### src/rtl/bus_receiver.sv
// bus_receiver: receive end of the shared tri-state CPU bus.
//   Samples BusWires into a bank of NREG general registers under one-hot
//   load enables (Rin). Every accepted load is also recorded as {idx,data}
//   in a small first-word-fall-through snoop FIFO, which a trace consumer
//   drains with a valid/ready handshake. The block only reads the bus.
// Ports:
//   Clock, Resetn          rising-edge clock, async active-low reset
//   BusWires               bus value, sampled on load
//   Rin                    one-hot register load enables
//   rd_sel / rd_data       combinational register read-back
//   err_multi / err_count  multi-hot Rin pulse and saturating event count
//   log_valid/ready/idx/data  FIFO head and handshake
//   log_level              FIFO occupancy 0..LOGD
//   log_ovf / ovf_clr      sticky overflow flag and its clear
module bus_receiver #(
  parameter int WIDTH = 8,
  parameter int NREG  = 8,
  parameter int IDXW  = 3,
  parameter int LOGD  = 4
) (
  input  logic                    Clock,
  input  logic                    Resetn,
  input  logic [WIDTH-1:0]        BusWires,
  input  logic [NREG-1:0]         Rin,
  input  logic [IDXW-1:0]         rd_sel,
  output logic [WIDTH-1:0]        rd_data,
  output logic                    err_multi,
  output logic [7:0]              err_count,
  output logic                    log_valid,
  input  logic                    log_ready,
  output logic [IDXW-1:0]         log_idx,
  output logic [WIDTH-1:0]        log_data,
  output logic [$clog2(LOGD):0]   log_level,
  output logic                    log_ovf,
  input  logic                    ovf_clr
);
  localparam int PW = $clog2(LOGD);
  localparam int LW = PW + 1;
  localparam int EW = IDXW + WIDTH;

  // Load decode: x & (x-1) is nonzero exactly when more than one bit is set.
  logic            multi, onehot;
  logic [IDXW-1:0] load_idx;

  assign multi  = |(Rin & (Rin - NREG'(1)));
  assign onehot = (|Rin) & ~multi;

  always_comb begin
    load_idx = '0;
    for (int i = 0; i < NREG; i++)
      if (Rin[i]) load_idx = IDXW'(i);
  end

  // Register bank, one flop group per register.
  logic [NREG-1:0][WIDTH-1:0] regs;

  for (genvar g = 0; g < NREG; g++) begin : g_reg
    always_ff @(posedge Clock or negedge Resetn) begin
      if (!Resetn)                regs[g] <= '0;
      else if (onehot && Rin[g])  regs[g] <= BusWires;
    end
  end

  assign rd_data = regs[rd_sel];

  // Multi-hot error reporting.
  always_ff @(posedge Clock or negedge Resetn) begin
    if (!Resetn) begin
      err_multi <= 1'b0;
      err_count <= '0;
    end else begin
      err_multi <= multi;
      if (multi && err_count != 8'hFF) err_count <= err_count + 8'd1;
    end
  end

  // Snoop FIFO. Storage is not reset; the head is masked while empty so
  // log_idx/log_data read zero after reset.
  logic [EW-1:0] mem [LOGD];
  logic [PW-1:0] wr_ptr, rd_ptr;
  logic          full, pop, push, ovf_set;
  logic [EW-1:0] head;

  assign log_valid = (log_level != '0);
  assign full      = (log_level == LW'(LOGD));
  assign pop       = log_valid & log_ready;
  // A pop on the same edge frees the slot, so a full FIFO still accepts.
  assign push      = onehot & (~full | pop);
  assign ovf_set   = onehot & full & ~pop;

  always_ff @(posedge Clock) begin
    if (push) mem[wr_ptr] <= {load_idx, BusWires};
  end

  assign head     = mem[rd_ptr];
  assign log_idx  = log_valid ? head[EW-1:WIDTH] : '0;
  assign log_data = log_valid ? head[WIDTH-1:0]  : '0;

  always_ff @(posedge Clock or negedge Resetn) begin
    if (!Resetn) begin
      wr_ptr    <= '0;
      rd_ptr    <= '0;
      log_level <= '0;
      log_ovf   <= 1'b0;
    end else begin
      if (push) wr_ptr <= wr_ptr + PW'(1);
      if (pop)  rd_ptr <= rd_ptr + PW'(1);
      case ({push, pop})
        2'b10:   log_level <= log_level + LW'(1);
        2'b01:   log_level <= log_level - LW'(1);
        default: log_level <= log_level;
      endcase
      // Set has priority over clear.
      if (ovf_set)      log_ovf <= 1'b1;
      else if (ovf_clr) log_ovf <= 1'b0;
    end
  end

endmodule

### config.mk
export PLATFORM = asap7
export DESIGN_NAME = bus_receiver
export DESIGN_NICKNAME = d
export VERILOG_FILES = /design/src/rtl/bus_receiver.sv
export SDC_FILE = /design/constraint.sdc
export NUM_CORES = 1
export LEC_CHECK = 0
export BUFFER_PORTS_ARGS = -buffer_cell BUFx4_ASAP7_75t_R
export CAP_MARGIN = 20
export CORE_ASPECT_RATIO = 0.9
export CORE_MARGIN = 1.5
export CORE_UTILIZATION = 61
export CORNER = BC
export DETAILED_ROUTE_END_ITERATION = 8
export PLACE_DENSITY = 0.8
export RECOVER_POWER = 50
export SETUP_SLACK_MARGIN = 2.0
export SLEW_MARGIN = 15
export SYNTH_ARGS = -nofsm -noshare
export SYNTH_HDL_FRONTEND = slang
export SYNTH_SLANG_ARGS = --single-unit
export TNS_END_PERCENT = 1
### constraint.sdc
# times in ps, capacitances in fF
create_clock -name Clock -period 340 [get_ports Clock]
set_clock_uncertainty 10 [all_clocks]
set_input_delay 51 -clock Clock [delete_from_list [all_inputs] [get_ports Clock]]
set_output_delay 51 -clock Clock [all_outputs]
set_load 2 [all_outputs]
### Yosys cells after proc, flatten, opt, wreduce, memory -nomap -nowiden

Memory sizes are Yosys's and may differ from the RTL's.
Index checks and enable logic that the tools add are counted.

* bitwise operators: 10
* multiply operators: 0
* $lt $le $gt $ge: 1
* divide/modulo/power cells: 0
* shift-type cells: 0
* equality and inequality tests: 4
* reduce and logical (&&, ||, !) cells: 14
* multiplexer cells: 16
* add/sub/neg operators: 6

Operators by type and width (count)
* binary-select mux 8 bit (select 3 bit): 1
* 2-to-1 mux 8 bit: 2
* OR reduction 8 bit: 2
* 2-to-1 mux 3 bit: 5
* logical AND 1 bit: 9
* adder 8 x 1 -> 8 bit, second input constant: 1
* AND 8 bit: 1
* != test 8 bit, second input constant: 1
* subtractor 8 x 1 -> 8 bit, second input constant: 1
* one-hot mux 3 bit (2 select lines): 1
* AND 1 bit: 5
* 2-to-1 mux 1 bit: 5
* adder 2 x 1 -> 2 bit, second input constant: 2
* < comparator 3 x 4 -> 1 bit, second input constant: 1
* 2-to-1 mux 2 bit: 2
* nonzero test 2 bit: 2
* adder 3 x 1 -> 3 bit, second input constant: 1
* == test 3 bit, second input constant: 1
* inverter 1 bit: 3
* nonzero test 3 bit: 1
* subtractor 3 x 1 -> 3 bit, second input constant: 1
* == test 2 x 1 -> 1 bit, second input constant: 1
* == test 2 bit, second input constant: 1
* OR 1 bit: 1

* register bits after elaboration: 81
* input port bits: 23
* memories kept: 1
* ROM bits: 0
* bits in latches: 0
* RAM bits: 44

Memory list
* mem: words 4, width 11, read ports 1, clocked after memory_dff 0, write ports 1, line 79 `logic [EW-1:0] mem [LOGD];`

### Longest topological paths before layout

Gate-level depths: netlist of the first run.

* word-level depth: 8
* gate-level depth with buffers: 9

### Worst setup path before layout of the first run

OpenSTA, ideal clock, no wires.

* kind: input-to-reg
* start point: in Rin[5]
* end point: mem mem[0][1] (netlist name)
* stages: 8
* library setup time: 15.1 ps
* buffers on the path: 3
* arrival: 223.8 ps
* path slack: 91.1 ps
* data required time: 314.9 ps
* cells stage by stage: BUFx4f OR4x1 BUFx6f XNOR2x1 OR5x2 BUFx6f NAND2x1 OA21x2

* word-level cells in the longest chain between the ends: 8
* elaborated cells on any way between the ends: 9

Ends and longest elaborated chain
* start: declaration: line 24 `input logic [NREG-1:0] Rin,`
* subtractor 8 x 1 -> 8 bit: line 45 `assign multi = |(Rin & (Rin - NREG'(1)));`
* AND 8 bit: line 45
* OR reduction 8 bit: line 45
* inverter 1 bit: line 46 `assign onehot = (|Rin) & ~multi;`
* AND 1 bit *: line 46
* AND 1 bit *: line 88 `assign push = onehot & (~full | pop);`
* 2-to-1 mux 1 bit *: line 92 `if (push) mem[wr_ptr] <= {load_idx, BusWires};`
* 2-to-1 mux 1 bit (not written as such) *: line 92
* end: declaration: line 79

Mark *: on every way between the ends. The rest lies on a longest branch, timed or not.

### Final worst setup path of the first run

* start point: reg rd_ptr[1]
* end point: out log_idx[1]

* word-level cells in the longest chain between the ends: 2

Ends and longest elaborated chain
* start: declaration: line 80 `logic [PW-1:0] wr_ptr, rd_ptr;`
* start signal: assignment: line 107 `if (pop) rd_ptr <= rd_ptr + PW'(1);`
* memory (4 x 11 bit)
* 2-to-1 mux 3 bit: line 96 `assign log_idx = log_valid ? head[EW-1:WIDTH] : '0;`
* end: declaration: line 31 `output logic [IDXW-1:0] log_idx,`

Every way passes these cells.

==> flow_summary.json, run 1 <==
{
  "status": "completed",
  "synth_top_area_share_pct": 32.3,
  "m2Wirelength_um": 688,
  "switching_share_pct": 29.6,
  "min_from": "log_ready",
  "r2r_end": "mem[2][6]",
  "core_um2": 152,
  "place_inst": 865,
  "period_share_pct": 90.1,
  "num-fill-cells": 777,
  "top_layer": "M5",
  "grt_pass1_wl_um": 2980,
  "fmax_mhz": 3260,
  "ios": 56,
  "cts_buffers": 17,
  "hold_viol": 0,
  "worst-setup-path-type": "flop to output pin",
  "seq_power_share_pct": 34.6,
  "startpoint_type": "flop",
  "drive_gt1_share_pct": 30.5,
  "syn_area_um2": 95.2,
  "grt_pass1_vias": 5902,
  "crit_cells": 4,
  "firstDrtPassIters": 3,
  "hp-class": "primary input to flop",
  "fin_nets": 824,
  "tightest_slew_ps": 314,
  "syn_avg_cell_area_um2": 0.137,
  "setup_viol": 0,
  "cts-htree-levels": 4,
  "clk_pin_slew_worst_paths_ps": 11,
  "syn_inst": 693,
  "synth_seq_cells": 125,
  "cap_viol_max_count": 0,
  "dpl.hpwl_um": 1300,
  "r2r_cells": 5,
  "maxSlewViolCount": 0,
  "fin_crit_ps": 306,
  "cpMaxStageDelayCell": "DFFASRHQNx1",
  "cp_slowest_stage_delay_ps": 65,
  "clock_path_buffers": 2,
  "wl_per_cell_um": 2.07,
  "final_common_cell": "NAND2x1",
  "place_ws_ps": 41.8,
  "holdBufCountCts": 2,
  "crit_buf_inv": 2,
  "async_flop_share_pct": 64.8,
  "layout.cells.non_filler": 900,
  "power.internal_mw": 1.38,
  "wl_m3_um": 909,
  "num_vias": 6573,
  "viasPerCell": 7.30,
  "slew_headroom_pct": 1.80,
  "hold_depth": 3,
  "gp_congestion": 0.562,
  "clock-root-buffer": "BUFx4",
  "synth.area.top_cells": "DFFASRHQNx1 (32%), DFFHQNx1 (13%), NAND2x1 (11%)",
  "clkPwrFrac_pct": 33.1,
  "cts_resized": 0,
  "clk_latency_ps": 62,
  "cts_setup_buffers": 0,
  "drtAntennaViolNets": 0,
  "synth_top_flop_cell": "DFFASRHQNx1",
  "synth.distinct_cells": 32,
  "fin_ws_ps": 33.6,
  "mostFrequentLayoutCells": "NAND2x1 (124), DFFASRHQNx1 (81), TIEHIx1 (81), INVx1 (76), OA21x2 (67)",
  "r2r_start": "log_level[2]",
  "io_buffers": 55,
  "crit_chain": "INVx1 > OA211x2 > OA21x2 > BUFx4",
  "finalSetupTns_ps": 0,
  "synth.largest_area_cell": "DFFASRHQNx1",
  "powerDensity_mw_per_mm2": 18000,
  "crit_arrival_ps": 245,
  "p_comb_share_pct": 32.3,
  "drtIter0Drc": 238,
  "die_w_um": 16.2,
  "clock_sinks": 125,
  "total_power_mw": 1.95,
  "required_ps": 279,
  "switching_power_uw": 578,
  "m4_length_um": 221,
  "rsz0062_at_grt": "false",
  "grt_max_degree": 82,
  "reg2reg_setup_slack_ps": 113,
  "initial_core_util_pct": 62.5,
  "die-height_um": 14.8,
  "num_rows": 43,
  "gr-total-overflow": 0,
  "cp_top_family": "flip-flops",
  "yosysSeqAreaShare_pct": 45.7,
  "drc": 0,
  "diodes": 0,
  "power_leakage_nw": 64.5,
  "crit_path_end_kind": "output pin",
  "crit_path_max_fanout": 13,
  "area_delta_synth_final_pct": 13.8,
  "grtUsageTotal_pct": 9.56,
  "wl_um": 1860,
  "ir_worst_vdd_mv": 6.54,
  "cts_tree": "built",
  "die_area_um2": 240,
  "holdPathEnd": "log_ovf",
  "ys.warnings.count": 1
}
## synthesized netlist by cell type, types with 3 or more instances
| library cell | number |
|---|---|
| AND2x2 | 13 |
| AND3x1 | 32 |
| AND4x1 | 5 |
| AO21x1 | 45 |
| BUFx2 | 41 |
| BUFx3 | 5 |
| BUFx6f | 6 |
| DFFASRHQNx1 | 81 |
| DFFHQNx1 | 44 |
| INVx1 | 76 |
| NAND2x1 | 124 |
| NOR2x1 | 3 |
| OA211x2 | 49 |
| OA21x2 | 67 |
| OAI21x1 | 41 |
| OAI22x1 | 3 |
| OR2x2 | 8 |
| OR3x1 | 14 |
| OR4x1 | 6 |
| OR5x2 | 3 |
| XNOR2x2 | 10 |
## sequential cells by signal (all words and copies together) (netlist names)
name,cells
err_count,8
err_multi,1
log_level,3
log_ovf,1
mem,44
rd_ptr,2
regs,64
wr_ptr,2
## power by group through the flow
stage / Clock (mW) / Sequential [mW] / Combinational [mW]
final: 0.647 / 0.675 / 0.631
after global routing: 0.669 / 0.681 / 0.656
after CTS: 0.649 / 0.675 / 0.634
after detailed placement: 0 / 0.688 / 0.631
after global placement: 0 / 0.686 / 0.626
after floorplan: 0 / 0.674 / 0.468
## worst register-to-register path, stage by stage, from the launching register on
cell and delay [ps]:
DFFASRHQNx1 53, INVx1 16, AND4x1 22, OR5x2 70
NAND2x1 29, OA21x2 18
## worst max-delay path by stage
stage | endpoint | start
after floorplan | mem[0][1] | Rin[5]
after global routing | log_idx[0] | rd_ptr[1]
after detailed placement | mem[2][5] | Rin[6]
final | log_idx[1] | rd_ptr[1]
after global placement | mem[2][3] | Rin[6]
after CTS | log_idx[0] | rd_ptr[1]
## routing by layer
layer | track usage (%) | up-vias
M1 | - | 2450
M2 | 22.3 | 3651
M3 | 18.5 | 423
M4 | 3.31 | 49
M5 | 2.87 | 0
M6 | 0 | 0
M7 | 0 | -
## through the flow
| step | hold WS, ps | utilization [%] | instance area [um^2] |
|---|---|---|---|
| after floorplan | 24.1 | - | 98.7 |
| after global placement | 27.6 | 67.4 | 103 |
| after detailed placement | 27.7 | 67.4 | 103 |
| after CTS | 6.62 | 71.1 | 108 |
| after global routing | 6.10 | 71.1 | 108 |
| final | 8.93 | 71.1 | 108 |
## area by class of cell
cell class,count,area [um^2],share of cell area [%]
tie cells,81,3.54,3.27
well taps,86,2.51,2.32
clock inverters,7,0.554,0.512
clock buffers,25,4.91,4.54
multi-input cells,437,43.7,40.4
repair buffers,63,6.20,5.72
inverters,76,3.32,3.07
flip-flops and latches,125,43.5,40.2
## kinds of logic (layout without fill, tap and decap cells)
| group | Yosys count | after routing | share of synthesized area [%] |
|---|---|---|---|
| other | 1 | 81 | 0.0460 |
| xor gates and xnor gates | 12 | 12 | 2.04 |
| and+or+nand+nor | 212 | 212 | 20.0 |
| DFF | 125 | 125 | 45.7 |
| buffers and inverters | 130 | 171 | 8.26 |
| AOI/OAI and AO/OA | 213 | 213 | 23.9 |
Note: power is estimated with default switching activity, not from simulation.
==> run 2: changes to the inputs <==
--- a/config.mk
+++ b/config.mk
@@ -7,7 +7,6 @@
 export LEC_CHECK = 0
 export BUFFER_PORTS_ARGS = -buffer_cell BUFx4_ASAP7_75t_R
 export CAP_MARGIN = 20
-export CORE_ASPECT_RATIO = 0.9
 export CORE_MARGIN = 1.5
 export CORE_UTILIZATION = 61
 export CORNER = BC
==> run 2 against run 1 <==
Compared with the run above: the flow now finishes with violations (max-slew violations); non-clock buffer count decreased by 1; register-to-register slack better by 4 ps; die area about the same; wire length rose by 0.54%; combinational power is 0.6% higher; via count is 0.38% lower; critical path depth did not move; highest routed layer unchanged; sequential share of layout area rose by 0.076 points; largest power group unchanged.
==> flow_summary.json, run 2 (synthesis gave the netlist of run 1 again) <==
{
  "status": "finished with violations",
  "violations": "max-slew violations",
  "period_share_pct": 92.0,
  "cap_viol_max_count": 0,
  "cts_resized": 0,
  "clock-root-buffer": "BUFx4",
  "clock_path_buffers": 2,
  "tightest_slew_ps": 327,
  "crit_arrival_ps": 252,
  "wl_um": 1870,
  "fin_nets": 823,
  "cp_top_family": "flip-flops",
  "die_w_um": 15.5,
  "holdWs_ps": 8.74,
  "clk_pin_slew_worst_paths_ps": 11,
  "core_um2": 152,
  "hp-class": "primary input to flop",
  "grt_pass1_wl_um": 2980,
  "maxSlewViolCount": 30,
  "die_area_um2": 240,
  "largest-register": "regs",
  "setup_viol": 0,
  "fmax_mhz": 3200,
  "area_delta_synth_final_pct": 13.6,
  "mostFrequentLayoutCells": "NAND2x1 (124), DFFASRHQNx1 (81), TIEHIx1 (81), INVx1 (76), OA21x2 (67)",
  "largest_registers": "regs x64, mem x44, err_count x8",
  "num-fill-cells": 786,
  "rsz0062_at_grt": "false",
  "multi_input_comb_area_um2": 43.7,
  "final_common_cell": "NAND2x1",
  "gr-total-overflow": 0,
  "cp_slowest_stage_delay_ps": 69,
  "drc": 0,
  "wl_per_cell_um": 2.07,
  "cts_buffers": 17,
  "io_buffers": 55,
  "die-height_um": 15.5,
  "crit_path_end_kind": "output pin",
  "viasPerCell": 7.25,
  "drive_gt1_share_pct": 30.4,
  "cpMaxStageDelayCell": "DFFASRHQNx1",
  "cts-htree-levels": 4,
  "initial_core_util_pct": 62.8,
  "grt_pass1_vias": 5947,
  "ios": 56,
  "finalSetupTns_ps": 0,
  "hold_viol": 0,
  "final_util_pct": 71.3,
  "num_vias": 6548,
  "seq_area_um2": 43.5,
  "grt_max_degree": 82,
  "fin_crit_ps": 313,
  "cts_tree": "built",
  "crit_chain": "INVx1 > OA211x2 > OA21x2 > BUFx4",
  "powerDensity_mw_per_mm2": 17900,
  "power_leakage_nw": 64.1,
  "drtAntennaViolNets": 0,
  "dpl.hpwl_um": 1290,
  "clk_latency_ps": 62,
  "slew_headroom_pct": -2.06,
  "clock_sinks": 125,
  "crit_buf_inv": 2,
  "ir_worst_vdd_mv": 4.59,
  "startpoint_type": "flop",
  "diodes": 0,
  "grtUsageTotal_pct": 9.56,
  "crit_path_max_fanout": 13,
  "required_ps": 279,
  "largest_register_ffs": 64,
  "worst-setup-path-type": "flop to output pin",
  "drtIter0Drc": 221,
  "num_rows": 45,
  "firstDrtPassIters": 4,
  "gp_congestion": 0.521
}
==> run 2: power breakdown <==
group	total, mW	leakage [nW]	switching (mW)	internal (mW)
combinational	0.635	43.9	0.281	0.354
sequential	0.677	15.5	0.0680	0.609
clock	0.620	4.74	0.225	0.395
total	1.93	64.1	0.574	1.36
==> run 2: path summary, 6_finish.rpt <==
path | startpoint | to | slack, ps | depth (start not counted)
max in group asynchronous | Resetn | regs[45] | 220 | 1
max | rd_ptr[1] | log_data[4] | 27 | 4
max reg2reg | log_level[2] | mem[2][6] | 116 | 5
min | BusWires[7] | mem[2][7] | 9 | 2
min in group asynchronous | Resetn | regs[19] | 24 | 1
min reg2reg | regs[10] | regs[10] | 28 | 1
==> run 2: layout make-up <==
class | count | area share, %
clock buffers | 28 | 4.57
multi-input cells | 437 | 40.5
inverters | 76 | 3.08
tie cells | 81 | 3.28
flip-flops and latches | 125 | 40.3
repair buffers | 62 | 5.65
clock inverters | 4 | 0.270
well taps | 90 | 2.43
==> run 2: per-layer routing <==
layer | wire, um | vias to the layer above | global-route usage [%]
M1 | - | 2448 | -
M2 | 668 | 3552 | 22.3
M3 | 921 | 497 | 19.0
M4 | 239 | 51 | 3.15
M5 | 41 | 0 | 2.18
M6 | 0 | 0 | 0
M7 | 0 | - | 0
==> run 2: what timing repair did <==
action                                  4_1_cts  5_1_grt
endpoints found under the setup margin        0        0
hold endpoints to repair                      1        0
hold buffers                                  2        0
setup buffers                                 0        0
==> run 2: through the flow <==
| step | instances | cell area [um^2] | setup WS, ps | total power, mW |
|---|---|---|---|---|
| global route | 903 | 108 | 17.1 | 1.99 |
| detailed placement | 869 | 103 | 43.3 | 1.32 |
| CTS | 903 | 108 | 29.8 | 1.94 |
| global placement | 869 | 103 | 46.7 | 1.31 |
| floorplan | 773 | 98.7 | 91.1 | 1.14 |
| finish | 903 | 108 | 27.4 | 1.93 |
==> run 3: changes to the inputs <==
==> constraint.sdc (replaced) <==
# times in ps, capacitances in fF
create_clock -name Clock -period 390 [get_ports Clock]
set_clock_uncertainty 10 [all_clocks]
set_input_delay 58.5 -clock Clock [delete_from_list [all_inputs] [get_ports Clock]]
set_output_delay 58.5 -clock Clock [all_outputs]
set_load 2 [all_outputs]
==> run 3 against run 2 <==
Compared with the run above: the flow now finishes without violations; register-to-register slack better by 44 ps; combinational power down 13%; clock power down 10%; design area down 0.14%.
==> flow_summary.json, run 3 (synthesis gave the netlist of run 1 again) <==
{
  "initial_core_util_pct": 62.8,
  "reg2reg_setup_slack_ps": 161,
  "maxSlewViolCount": 0,
  "grt_pass1_vias": 5811,
  "worst-setup-path-type": "flop to output pin",
  "finalSetupTns_ps": 0,
  "largest_registers": "regs x64, mem x44, err_count x8",
  "cts_setup_buffers": 0,
  "holdWs_ps": 8.39,
  "power_leakage_nw": 64.1,
  "fmax_mhz": 3150,
  "grtUsagem4_pct": 2.88,
  "crit_chain": "INVx1 > OA211x2 > OA21x2 > BUFx4",
  "clock_path_buffers": 2,
  "fin_crit_ps": 318,
  "io_buffers": 55,
  "grtUsageTotal_pct": 9.56,
  "powerDensity_mw_per_mm2": 15700,
  "rsz0062_at_grt": "false",
  "ir_worst_vdd_mv": 4.46,
  "die_area_um2": 240,
  "crit_path_end_kind": "output pin",
  "period_share_pct": 81.5,
  "ios": 56,
  "cp_top_family": "flip-flops",
  "r2r_end": "mem[0][4]",
  "startpoint": "rd_ptr[1]",
  "crit_cells": 4,
  "clock_sinks": 125,
  "largest_register_ffs": 64,
  "startpoint_type": "flop",
  "crit_buf_inv": 2,
  "final_common_cell": "NAND2x1",
  "grt_pass1_wl_um": 3010,
  "tightest_slew_ps": 309,
  "num_vias": 6570,
  "drive_gt1_share_pct": 30.0,
  "slew_headroom_pct": 3.46,
  "clk_pin_slew_worst_paths_ps": 11,
  "grt_max_degree": 82,
  "gr-total-overflow": 0,
  "clock-root-buffer": "BUFx4",
  "hp-class": "primary input to flop",
  "clk_latency_ps": 61,
  "gr-max-usage-layer": "M2",
  "area_delta_synth_final_pct": 13.4,
  "gr-usage-m2_pct": 23.5,
  "status": "completed",
  "drtAntennaViolNets": 0,
  "cp_slowest_stage_delay_ps": 69,
  "cts_tree": "built",
  "r2r_cells": 5,
  "num_rows": 45,
  "viasPerCell": 7.32,
  "grtUsagem3_pct": 18.2,
  "gp_congestion": 0.551,
  "num-fill-cells": 775,
  "cpMaxStageDelayCell": "DFFASRHQNx1",
  "crit_path_max_fanout": 13,
  "core_um2": 152,
  "hold_viol": 0,
  "cts_buffers": 17,
  "r2r_start": "log_level[2]",
  "required_ps": 322,
  "mostFrequentLayoutCells": "NAND2x1 (124), DFFASRHQNx1 (81), TIEHIx1 (81), INVx1 (76), OA21x2 (67)",
  "cap_viol_max_count": 0,
  "wl_um": 1860,
  "cp-endpoint": "log_data[1]",
  "drc": 0,
  "diodes": 0,
  "wl_per_cell_um": 2.07,
  "crit_arrival_ps": 249,
  "cts-htree-levels": 4,
  "drtIter0Drc": 154,
  "setup_viol": 0,
  "largest-register": "regs",
  "die_w_um": 15.5,
  "firstDrtPassIters": 4,
  "die-height_um": 15.5,
  "fin_nets": 819,
  "dpl.hpwl_um": 1280
}
run 3: area by class of cell:
cell class | instances | area [um^2] | share of cell area (%)
inverter | 76 | 3.32 | 3.08
clock buffer | 28 | 5.16 | 4.78
sequential | 125 | 43.5 | 40.3
multi-input combinational | 437 | 43.7 | 40.5
clock inverter | 3 | 0.233 | 0.216
timing repair buffer | 58 | 5.80 | 5.38
tap | 90 | 2.62 | 2.43
tie | 81 | 3.54 | 3.28
run 3: worst min-delay path: cells and delay by family:
kind,cells,cell delay [ps]
AOI/OAI and AO/OA,1,6
buffers and inverters,2,26
run 3: timing repair:
item                      4_1_cts  5_1_grt
gates resized for setup         0        0
hold endpoints to repair        1        0
hold buffers                    1        0
run 3: worst min path at each step:
stage                        start       end  cells after the start
after floorplan           regs[10]  regs[10]                      1
after global placement    regs[15]  regs[15]                      1
after detailed placement  regs[15]  regs[15]                      1
after CTS                  ovf_clr   log_ovf                      3
after global routing       ovf_clr   log_ovf                      3
final                      ovf_clr   log_ovf                      3
run 3: layer usage:
layer	part of all wire, %	vias up	routed length [um]
M7	0	-	0
M6	0	0	0
M5	1.9	0	36
M4	12	43	231
M3	48	484	903
M2	37	3603	690
M1	-	2440	-
run 3: metrics by stage:
stage | cells | utilization (%) | setup slack, ps | total power, mW | area, um^2
6_report | 898 | 71.2 | 72.3 | 1.70 | 108
5_1_grt | 898 | 71.2 | 63.5 | 1.75 | 108
4_1_cts | 898 | 71.3 | 73.5 | 1.70 | 108
3_5_place_dp | 866 | 67.7 | 77.3 | 1.15 | 103
3_3_place_gp | 866 | 67.7 | 84.0 | 1.15 | 103
2_1_floorplan | 773 | - | 134 | 0.995 | 98.7
run 3: power by group:
part | switching (mW) | total [mW] | internal, mW | leakage, nW
clock | 0.192 | 0.556 | 0.364 | 4.95
sequential | 0.0604 | 0.591 | 0.531 | 15.5
combinational | 0.243 | 0.553 | 0.310 | 43.6
